$ cat src/rtl/clk_div_ctrl_pkg.sv
// Shared constants, state encoding and helpers for the Rx clock-divider configuration sequencer.
package clk_div_ctrl_pkg;

    localparam int unsigned RATIO_W = 8;
    localparam int unsigned CNT_W   = 8;

    // Ratios at or below this value put the divider in reference-clock bypass.
    localparam logic [RATIO_W-1:0] BYPASS_MAX = 8'd1;

    typedef enum logic [3:0] {
        ST_BOOT_RST = 4'd0,
        ST_IDLE     = 4'd1,
        ST_CHECK    = 4'd2,
        ST_DRAIN    = 4'd3,
        ST_GATE     = 4'd4,
        ST_DRST     = 4'd5,
        ST_LOAD     = 4'd6,
        ST_SETTLE   = 4'd7,
        ST_DONE     = 4'd8
    } state_e;

    // Cycles needed for the running divided period to complete; bypass counts as one.
    function automatic logic [CNT_W-1:0] drain_len(input logic [RATIO_W-1:0] ratio);
        return (ratio <= BYPASS_MAX) ? CNT_W'(1) : CNT_W'(ratio);
    endfunction

endpackage

$ cat src/rtl/clk_div_ctrl_timer.sv
// Loadable down-counter shared by every timed wait of the sequencer; zero flags expiry.
module clk_div_ctrl_timer
    import clk_div_ctrl_pkg::*;
#(
    parameter logic [CNT_W-1:0] RESET_VAL = '0
) (
    input  logic             I_REF_CLK,
    input  logic             RST_EN,
    input  logic             load,
    input  logic [CNT_W-1:0] load_val,
    output logic             zero
);

    logic [CNT_W-1:0] cnt_q, cnt_d;

    always_comb begin
        cnt_d = cnt_q;
        if (load) begin
            cnt_d = load_val;
        end else if (cnt_q != '0) begin
            cnt_d = cnt_q - CNT_W'(1);
        end
    end

    always_ff @(posedge I_REF_CLK or negedge RST_EN) begin
        if (!RST_EN) begin
            cnt_q <= RESET_VAL;
        end else begin
            cnt_q <= cnt_d;
        end
    end

    assign zero = (cnt_q == '0);

endmodule

$ cat src/rtl/clk_div_cfg_ctrl.sv
// Rx clock-divider configuration sequencer: boot config, then validated glitch-safe ratio changes.
// Define CLK_DIV_SAME_SKIP_EN to acknowledge a request for the current ratio without disturbing it.
module clk_div_cfg_ctrl
    import clk_div_ctrl_pkg::*;
#(
    parameter logic [RATIO_W-1:0] INIT_RATIO    = 8'd2,
    parameter logic [RATIO_W-1:0] MAX_RATIO     = 8'd128,
    parameter int unsigned        RST_CYCLES    = 2,
    parameter int unsigned        SETTLE_CYCLES = 4
) (
    input  logic               I_REF_CLK,
    input  logic               RST_EN,
    input  logic               CFG_REQ,
    input  logic [RATIO_W-1:0] CFG_RATIO,
    output logic               CFG_ACK,
    output logic               CFG_ERR,
    output logic               BUSY,
    output logic [RATIO_W-1:0] DIV_RATIO,
    output logic               DIV_CLK_EN,
    output logic               DIV_RST_N
);

    localparam logic [CNT_W-1:0] RST_LOAD    = CNT_W'(RST_CYCLES - 1);
    localparam logic [CNT_W-1:0] SETTLE_LOAD = CNT_W'(SETTLE_CYCLES - 1);

    state_e             state_q, state_d;
    logic [RATIO_W-1:0] new_ratio_q, new_ratio_d;
    logic               err_q, err_d;
    logic               boot_q, boot_d;

    logic               ack_q, ack_d;
    logic               err_out_q, err_out_d;
    logic               busy_q, busy_d;
    logic [RATIO_W-1:0] ratio_q, ratio_d;
    logic               en_q, en_d;
    logic               rstn_q, rstn_d;

    logic               tmr_load;
    logic [CNT_W-1:0]   tmr_val;
    logic               tmr_zero;

    clk_div_ctrl_timer #(
        .RESET_VAL (RST_LOAD)
    ) u_timer (
        .I_REF_CLK (I_REF_CLK),
        .RST_EN    (RST_EN),
        .load      (tmr_load),
        .load_val  (tmr_val),
        .zero      (tmr_zero)
    );

    always_ff @(posedge I_REF_CLK or negedge RST_EN) begin
        if (!RST_EN) begin
            state_q     <= ST_BOOT_RST;
            new_ratio_q <= INIT_RATIO;
            err_q       <= 1'b0;
            boot_q      <= 1'b1;
            ack_q       <= 1'b0;
            err_out_q   <= 1'b0;
            busy_q      <= 1'b1;
            ratio_q     <= INIT_RATIO;
            en_q        <= 1'b0;
            rstn_q      <= 1'b0;
        end else begin
            state_q     <= state_d;
            new_ratio_q <= new_ratio_d;
            err_q       <= err_d;
            boot_q      <= boot_d;
            ack_q       <= ack_d;
            err_out_q   <= err_out_d;
            busy_q      <= busy_d;
            ratio_q     <= ratio_d;
            en_q        <= en_d;
            rstn_q      <= rstn_d;
        end
    end

    always_comb begin
        state_d     = state_q;
        new_ratio_d = new_ratio_q;
        err_d       = err_q;
        boot_d      = boot_q;
        unique case (state_q)
            ST_BOOT_RST: if (tmr_zero) state_d = ST_LOAD;
            // Ignore REQ during the ack cycle so a new transaction starts only in the cycle after.
            ST_IDLE: begin
                if (CFG_REQ && !ack_q) begin
                    new_ratio_d = CFG_RATIO;
                    state_d     = ST_CHECK;
                end
            end
            ST_CHECK: begin
                err_d = 1'b0;
                if (new_ratio_q > MAX_RATIO) begin
                    err_d   = 1'b1;
                    state_d = ST_DONE;
                end
`ifdef CLK_DIV_SAME_SKIP_EN
                else if (new_ratio_q == ratio_q) begin
                    state_d = ST_DONE;
                end
`endif
                else begin
                    state_d = ST_DRAIN;
                end
            end
            ST_DRAIN:  if (tmr_zero) state_d = ST_GATE;
            ST_GATE:   state_d = ST_DRST;
            ST_DRST:   if (tmr_zero) state_d = ST_LOAD;
            ST_LOAD:   state_d = ST_SETTLE;
            ST_SETTLE: begin
                if (tmr_zero) begin
                    state_d = boot_q ? ST_IDLE : ST_DONE;
                    boot_d  = 1'b0;
                end
            end
            ST_DONE:   state_d = ST_IDLE;
            default:   state_d = ST_BOOT_RST;
        endcase
    end

    // Enable drops one cycle before the divider reset and returns one cycle after its release.
    always_comb begin
        ack_d     = (state_q == ST_DONE);
        err_out_d = (state_q == ST_DONE) && err_q;
        busy_d    = (state_d != ST_IDLE);
        en_d      = !(state_d inside {ST_BOOT_RST, ST_GATE, ST_DRST, ST_LOAD});
        rstn_d    = !(state_d inside {ST_BOOT_RST, ST_DRST});
        ratio_d   = (state_d == ST_LOAD) ? new_ratio_q : ratio_q;
        tmr_load  = 1'b0;
        tmr_val   = '0;
        if (state_d != state_q) begin
            case (state_d)
                ST_DRAIN: begin
                    tmr_load = 1'b1;
                    tmr_val  = drain_len(ratio_q) - CNT_W'(1);
                end
                ST_DRST: begin
                    tmr_load = 1'b1;
                    tmr_val  = RST_LOAD;
                end
                ST_SETTLE: begin
                    tmr_load = 1'b1;
                    tmr_val  = SETTLE_LOAD;
                end
                default: begin
                    tmr_load = 1'b0;
                    tmr_val  = '0;
                end
            endcase
        end
    end

    assign CFG_ACK    = ack_q;
    assign CFG_ERR    = err_out_q;
    assign BUSY       = busy_q;
    assign DIV_RATIO  = ratio_q;
    assign DIV_CLK_EN = en_q;
    assign DIV_RST_N  = rstn_q;

endmodule

$ cat config.mk
export PLATFORM = asap7
export DESIGN_NAME = clk_div_cfg_ctrl
export DESIGN_NICKNAME = d
export VERILOG_FILES = /design/src/rtl/clk_div_ctrl_pkg.sv /design/src/rtl/clk_div_ctrl_timer.sv /design/src/rtl/clk_div_cfg_ctrl.sv
export SDC_FILE = /design/constraint.sdc
export NUM_CORES = 1
export LEC_CHECK = 0
export BUFFER_PORTS_ARGS = -buffer_cell BUFx2_ASAP7_75t_R
export CORE_MARGIN = 1.5
export CORE_UTILIZATION = 33
export CORNER = TC
export CTS_CLUSTER_SIZE = 25
export DETAILED_ROUTE_END_ITERATION = 10
export GPL_TIMING_DRIVEN = 0
export PLACE_DENSITY_LB_ADDON = 0.05
export SKIP_CTS_REPAIR_TIMING = 1
export SLEW_MARGIN = 10
export SYNTH_ARGS = -nofsm -noshare
export SYNTH_HDL_FRONTEND = slang
export SYNTH_HIERARCHICAL = 1
export SYNTH_MINIMUM_KEEP_SIZE = 0
export SYNTH_SLANG_ARGS = --single-unit
$ cat constraint.sdc
# times in ps, capacitances in fF
create_clock -name I_REF_CLK -period 450 [get_ports I_REF_CLK]
set_input_delay 22.5 -clock I_REF_CLK [delete_from_list [all_inputs] [get_ports I_REF_CLK]]
set_output_delay 22.5 -clock I_REF_CLK [all_outputs]
set_load 2 [all_outputs]
==> results_dict.tcl, run 1 <==
set metrics [dict create \
    wl_m2_um 269 \
    wirelength_um 614 \
    power.density_nw_per_um2 16400 \
    die_y_um 12.8 \
    gp_congestion 0.518 \
    numPortBuffers 23 \
    htreeDepth 2 \
    grt_overflow 0 \
    leakagePower_nw 27.5 \
    worstSetupPathType "reg2reg" \
    reg2reg_setup_slack_ps 10 \
    drive_gt1_share_pct 39.2 \
    yosysWarnings 33 \
    cts_root_buf "BUFx2" \
    drtPass1Iterations 2 \
    wl_m4_um 30 \
    grt_pass1_vias 1971 \
    hold_viol 0 \
    start_kind "flop" \
    drc 0 \
    slowest_stage "DFFASRHQNx1" \
    dp_slack_ps -23.1 \
    setup_violations 0 \
    max-vdd-ir-drop_v 0.00349 \
    synth_cell_types 41 \
    min_path_type "in2async" \
    fin_nets 319 \
    whs_ps 7.56 \
    viasPerCell 5.88 \
    grt_max_degree 36 \
    cp.required_ps 489 \
    cts_tree "done" \
    grt_pass1_wl_um 974 \
    track_usage_pct 4.61 \
    synthArstFlopShare_pct 100 \
    r2r_end "u_timer/cnt_q[3]" \
    finalClockSkew_ps 4.71 \
    dr_wl_m3_um 296 \
    core_um2 91.9 \
    ys.flop_type "DFFASRHQNx1" \
    endpoint "u_timer/cnt_q[3]" \
    layout.cells.non_filler 379 \
    drt.antenna.violating_nets 0 \
    relSlewSlack_pct 47.8 \
    timing.rr.start "u_timer/cnt_q[1]" \
    crit_family "compound AO/OA/AOI/OAI gates" \
    finalCriticalPeriod_ps 440 \
    tightestPinTransition_ps 167 \
    cp.depth 13 \
    ys_seq_area_share_pct 42.1 \
    dp_cells 346 \
    cts_buffers 5 \
    initial_core_util_pct 34.3 \
    die-area_um2 163 \
    multi_input_area_um2 15.3 \
    insertion_delay_ps 54 \
    cp_max_fo 7 \
    syn_area_um2 31.5 \
    clkTransAtPathRegs_ps 38 \
    fmaxAchievable_mhz 2270 \
    clock-sinks 35 \
    drv_slew 0 \
    clock_path_buffers 2 \
    outcome "complete, no violations" \
    synth_area_per_cell_um2 0.143 \
    fp-row-count 35 \
    worstSetupStartpoint "u_timer/cnt_q[1]" \
    area.growth.synth_to_final_pct 24.7 \
    r2r_cells 13 \
    cp_num_buf_inv 5 \
    post-dp-hpwl_um 444 \
    vias 2230 \
    cp.arrival_ps 479 \
    rsz0062_at_grt "false" \
    path_cells "AND4x1 > BUFx6f > NAND2x2 > INVx3 > INVx1 > AO21x1 > AO221x1 > OR3x1 > BUFx6f > OA211x2 > INVx3 > AND5x1 > AO222x2" \
    syn_inst 220 \
    synth_seq_cells 35 \
    fin_crit_sh_pct 97.8 \
    cap_violations 0 \
    antenna_cells 0 \
    fillers 483 \
    ios 24 \
    drt_iter0_markers 31 \
    setup_ws_ps 10.1 \
    seq_area_um2 13.3 \
    max_stage_delay_ps 76 \
    end_kind "flop" \
    wl_per_cell_um 1.62 \
    die_w_um 12.8 \
]
synth_stat cells, types with 2 or more instances:
master | number | area share, %
AND5x1 | 3 | 1.1
NAND2x1 | 13 | 3.6
BUFx2 | 3 | 0.69
AO22x2 | 2 | 0.93
INVx3 | 2 | 0.46
AND4x1 | 8 | 2.6
OR3x1 | 7 | 1.9
NOR2x1 | 16 | 4.4
AO221x1 | 2 | 0.93
XNOR2x2 | 2 | 1.0
AND3x2 | 2 | 0.65
AOI211x1 | 2 | 1.1
INVx1 | 21 | 2.9
AND3x1 | 9 | 2.5
OR2x2 | 2 | 0.56
TIEHIx1 | 2 | 0.28
OA211x2 | 3 | 1.1
OA21x2 | 17 | 5.5
AO22x1 | 3 | 1.2
BUFx3 | 3 | 0.83
BUFx6f | 8 | 3.7
OAI22x1 | 3 | 1.4
AO21x1 | 17 | 4.7
AND2x2 | 9 | 2.5
INVx2 | 2 | 0.37
AOI21x1 | 8 | 3.0
DFFASRHQNx1 | 35 | 42
OR4x1 | 3 | 0.97
registers in the layout, indices dropped and copies added (netlist names), 4 cells and up:
name and cells:
DIV_RATIO 8, new_ratio_q 8, state_q 4, u_timer/cnt_q 8
cells by family after synthesis:
| logic type | count (synthesis) | synth area share, % |
|---|---|---|
| AOI/OAI and AO/OA | 63 | 23.1 |
| and+or+nand+nor | 77 | 23.5 |
| buffers and inverters | 39 | 8.97 |
| other | 2 | 0.278 |
| DFF | 35 | 42.1 |
| xor gates and xnor gates | 4 | 2.08 |
routing by layer:
layer / up-vias / track usage (%) / share of wire (%)
M7: - / 0 / 0
M6: 0 / 0 / 0
M5: 0 / 1.32 / 2.8
M4: 17 / 1.62 / 4.9
M3: 52 / 8.60 / 48
M2: 1261 / 11.1 / 44
M1: 900 / - / -
metrics by stage:
| step | TNS [ps] | utilization (%) | total power, mW | cell area (um2) |
|---|---|---|---|---|
| global placement | -81.4 | 40.0 | 0.579 | 36.7 |
| global route | 0 | 42.8 | 0.674 | 39.3 |
| CTS | -110 | 40.6 | 0.628 | 37.3 |
| finish | 0 | 42.8 | 0.643 | 39.3 |
| detailed placement | -81.3 | 40.0 | 0.579 | 36.7 |
| floorplan | 0 | - | 0.524 | 33.0 |
where the power goes:
group	internal [mW]	leakage, nW	switching [mW]	total [mW]
registers	0.147	5.92	0.0412	0.188
logic	0.211	21.0	0.195	0.406
clock network	0.0143	0.597	0.0352	0.0495
total	0.371	27.5	0.272	0.643
layout by cell type (no fill, tap or decap), types with 2 or more instances in the layout:
cell type and n:
INVx3 6, OR4x1 3, OR3x1 7, INVx2 2, OA21x2 17, NOR2x1 16
INVx1 19, BUFx6f 8, AND2x2 9, BUFx2 47, AO21x1 17, AND3x1 9
AOI211x1 2, BUFx3 12, AO22x1 3, OA211x2 3, AO221x1 2, OR2x2 2
TIEHIx1 35, DFFASRHQNx1 35, AND3x2 2, NAND2x1 13, XNOR2x2 2, AOI21x1 8
AO22x2 2, OAI22x1 3, AND5x1 3, AND4x1 8
cell type report:
cell class	count	share of cell area (%)
buffer	13	4.01
tap	70	5.19
timing repair buffer	49	9.42
clock buffer	5	0.928
tie	35	3.90
multi-input combinational	144	39.0
inverter	25	3.15
sequential	35	33.8
clock inverter	3	0.594
worst min path at each step:
stage                                end  cells after the start
final                     new_ratio_q[5]                      2
after global routing      new_ratio_q[0]                      4
after CTS                 new_ratio_q[0]                      2
after detailed placement  new_ratio_q[0]                      2
after global placement    new_ratio_q[0]                      2
after floorplan                     BUSY                      0
Note: power is estimated with default switching activity, not from simulation.
==> inputs of run 2 (changes only) <==
BUFFER_PORTS_ARGS = not set   (was -buffer_cell BUFx2_ASAP7_75t_R)
DONT_BUFFER_PORTS = 1   (was not set)
==> results_dict.tcl, run 2 (synthesis gave the netlist of run 1 again) <==
set metrics [dict create \
    wl_per_cell_um 1.70 \
    power.density_nw_per_um2 16800 \
    tightestPinTransition_ps 166 \
    die_w_um 12.8 \
    track_usage_pct 4.57 \
    wirelength_um 624 \
    insertion_delay_ps 56 \
    slowest_stage "DFFASRHQNx1" \
    multi_input_area_um2 15.3 \
    finalClockSkew_ps 6.15 \
    area.growth.synth_to_final_pct 21.9 \
    relSlewSlack_pct 48.1 \
    drt_iter0_markers 56 \
    fmaxAchievable_mhz 2290 \
    cp_max_fo 7 \
    die-area_um2 163 \
    fin_crit_sh_pct 97.0 \
    leakagePower_nw 26.8 \
    setup_violations 0 \
    drt.antenna.violating_nets 0 \
    clock_path_buffers 2 \
    layout.cells.non_filler 366 \
    outcome "complete, no violations" \
    cts_root_buf "BUFx2" \
    p_total_mw 0.646 \
    fin_nets 306 \
    numPortBuffers 0 \
    clkTransAtPathRegs_ps 41 \
    r2r_cells 13 \
    cap_violations 0 \
    drive_gt1_share_pct 36.5 \
    mostFrequentLayoutCells "DFFASRHQNx1, TIEHIx1, BUFx2" \
    grt_overflow 0 \
    drtPass1Iterations 2 \
    gp_congestion 0.522 \
    clock-sinks 35 \
    vias 2211 \
    ios 24 \
    reg2reg_setup_slack_ps 13 \
    timing.rr.start "u_timer/cnt_q[0]" \
    die_y_um 12.8 \
    cts_buffers 5 \
    htreeDepth 2 \
    dp_cells 323 \
    fillers 485 \
    worstSetupPathType "reg2reg" \
    fp-row-count 35 \
    grt_pass1_wl_um 952 \
    cts_tree "done" \
    drc 0 \
    end_kind "flop" \
    cp.required_ps 490 \
    initial_core_util_pct 34.3 \
    path_cells "AND4x1 > BUFx6f > NAND2x2 > INVx3 > INVx1 > AO21x1 > AO221x1 > OR3x1 > BUFx6f > OA211x2 > INVx3 > AND5x1 > AO222x2" \
    post-dp-hpwl_um 444 \
    cp.arrival_ps 477 \
    max-vdd-ir-drop_v 0.00376 \
    seq_area_um2 13.3 \
    rsz0062_at_grt "false" \
    hold_viol 0 \
    drv_slew 0 \
    viasPerCell 6.04 \
    grt_pass1_vias 1932 \
    min_path_type "in2async" \
    start_kind "flop" \
    finalCriticalPeriod_ps 437 \
    r2r_end "u_timer/cnt_q[3]" \
    core_um2 91.9 \
    max_stage_delay_ps 75 \
    grt_max_degree 36 \
    antenna_cells 0 \
]
==> run 2: changes by cell type in the layout (fill, tap and decap cells not counted) <==
cell,change
INVx6,+1
INVx3,-2
BUFx2,-14
INVx4,+1
BUFx3,+1
==> run 2: report_power, final <==
part / internal, mW / switching, mW
clock network: 0.0151 / 0.0373
logic: 0.209 / 0.196
registers: 0.147 / 0.0415
total: 0.371 / 0.275
==> run 2: worst max path at each step <==
stage	start	to	slack, ps	depth (start not counted)
CTS	u_timer/cnt_q[0]	u_timer/cnt_q[3]	-30	14
global placement	u_timer/cnt_q[0]	u_timer/cnt_q[3]	-25	14
finish	u_timer/cnt_q[0]	u_timer/cnt_q[3]	13	13
global route	u_timer/cnt_q[1]	u_timer/cnt_q[3]	2	13
floorplan	u_timer/cnt_q[0]	u_timer/cnt_q[3]	4	14
detailed placement	u_timer/cnt_q[0]	u_timer/cnt_q[3]	-24	14
==> run 2: final cells by class <==
class,instances,share of cell area (%)
tie cells,35,3.98
flip-flops and latches,35,34.5
repair buffers,36,7.21
plain buffers,13,4.10
clock buffers,5,0.949
well taps,70,5.31
clock inverters,3,0.759
multi-input cells,144,39.9
inverters,25,3.23
==> run 2: metrics by stage <==
stage          hold slack, ps  setup WS (ps)  TNS [ps]  area [um2]  util, %
2_1_floorplan           -4.17           4.01         0        33.0        -
5_1_grt                  6.56           1.93         0        38.4     41.8
4_1_cts                 -70.0          -29.5      -115        35.7     38.9
3_5_place_dp            0.526          -23.8     -85.2        35.0     38.1
6_report                 5.25           13.4         0        38.4     41.8
3_3_place_gp          -0.0379          -24.6     -90.2        35.0     38.1
==> run 2: worst max-delay path: cells and delay by family (launching register included) <==
family          cells  cell delay (ps)
compound gates      4              130
buf+inv             5               85
flops               1               75
simple gates        4              126
==> run 2: per-layer routing <==
layer	GRT usage (%)	routed length [um]
M6	0	0
M2	10.2	269
M4	2.06	41
M7	0	0
M3	8.86	297
M5	1.27	16
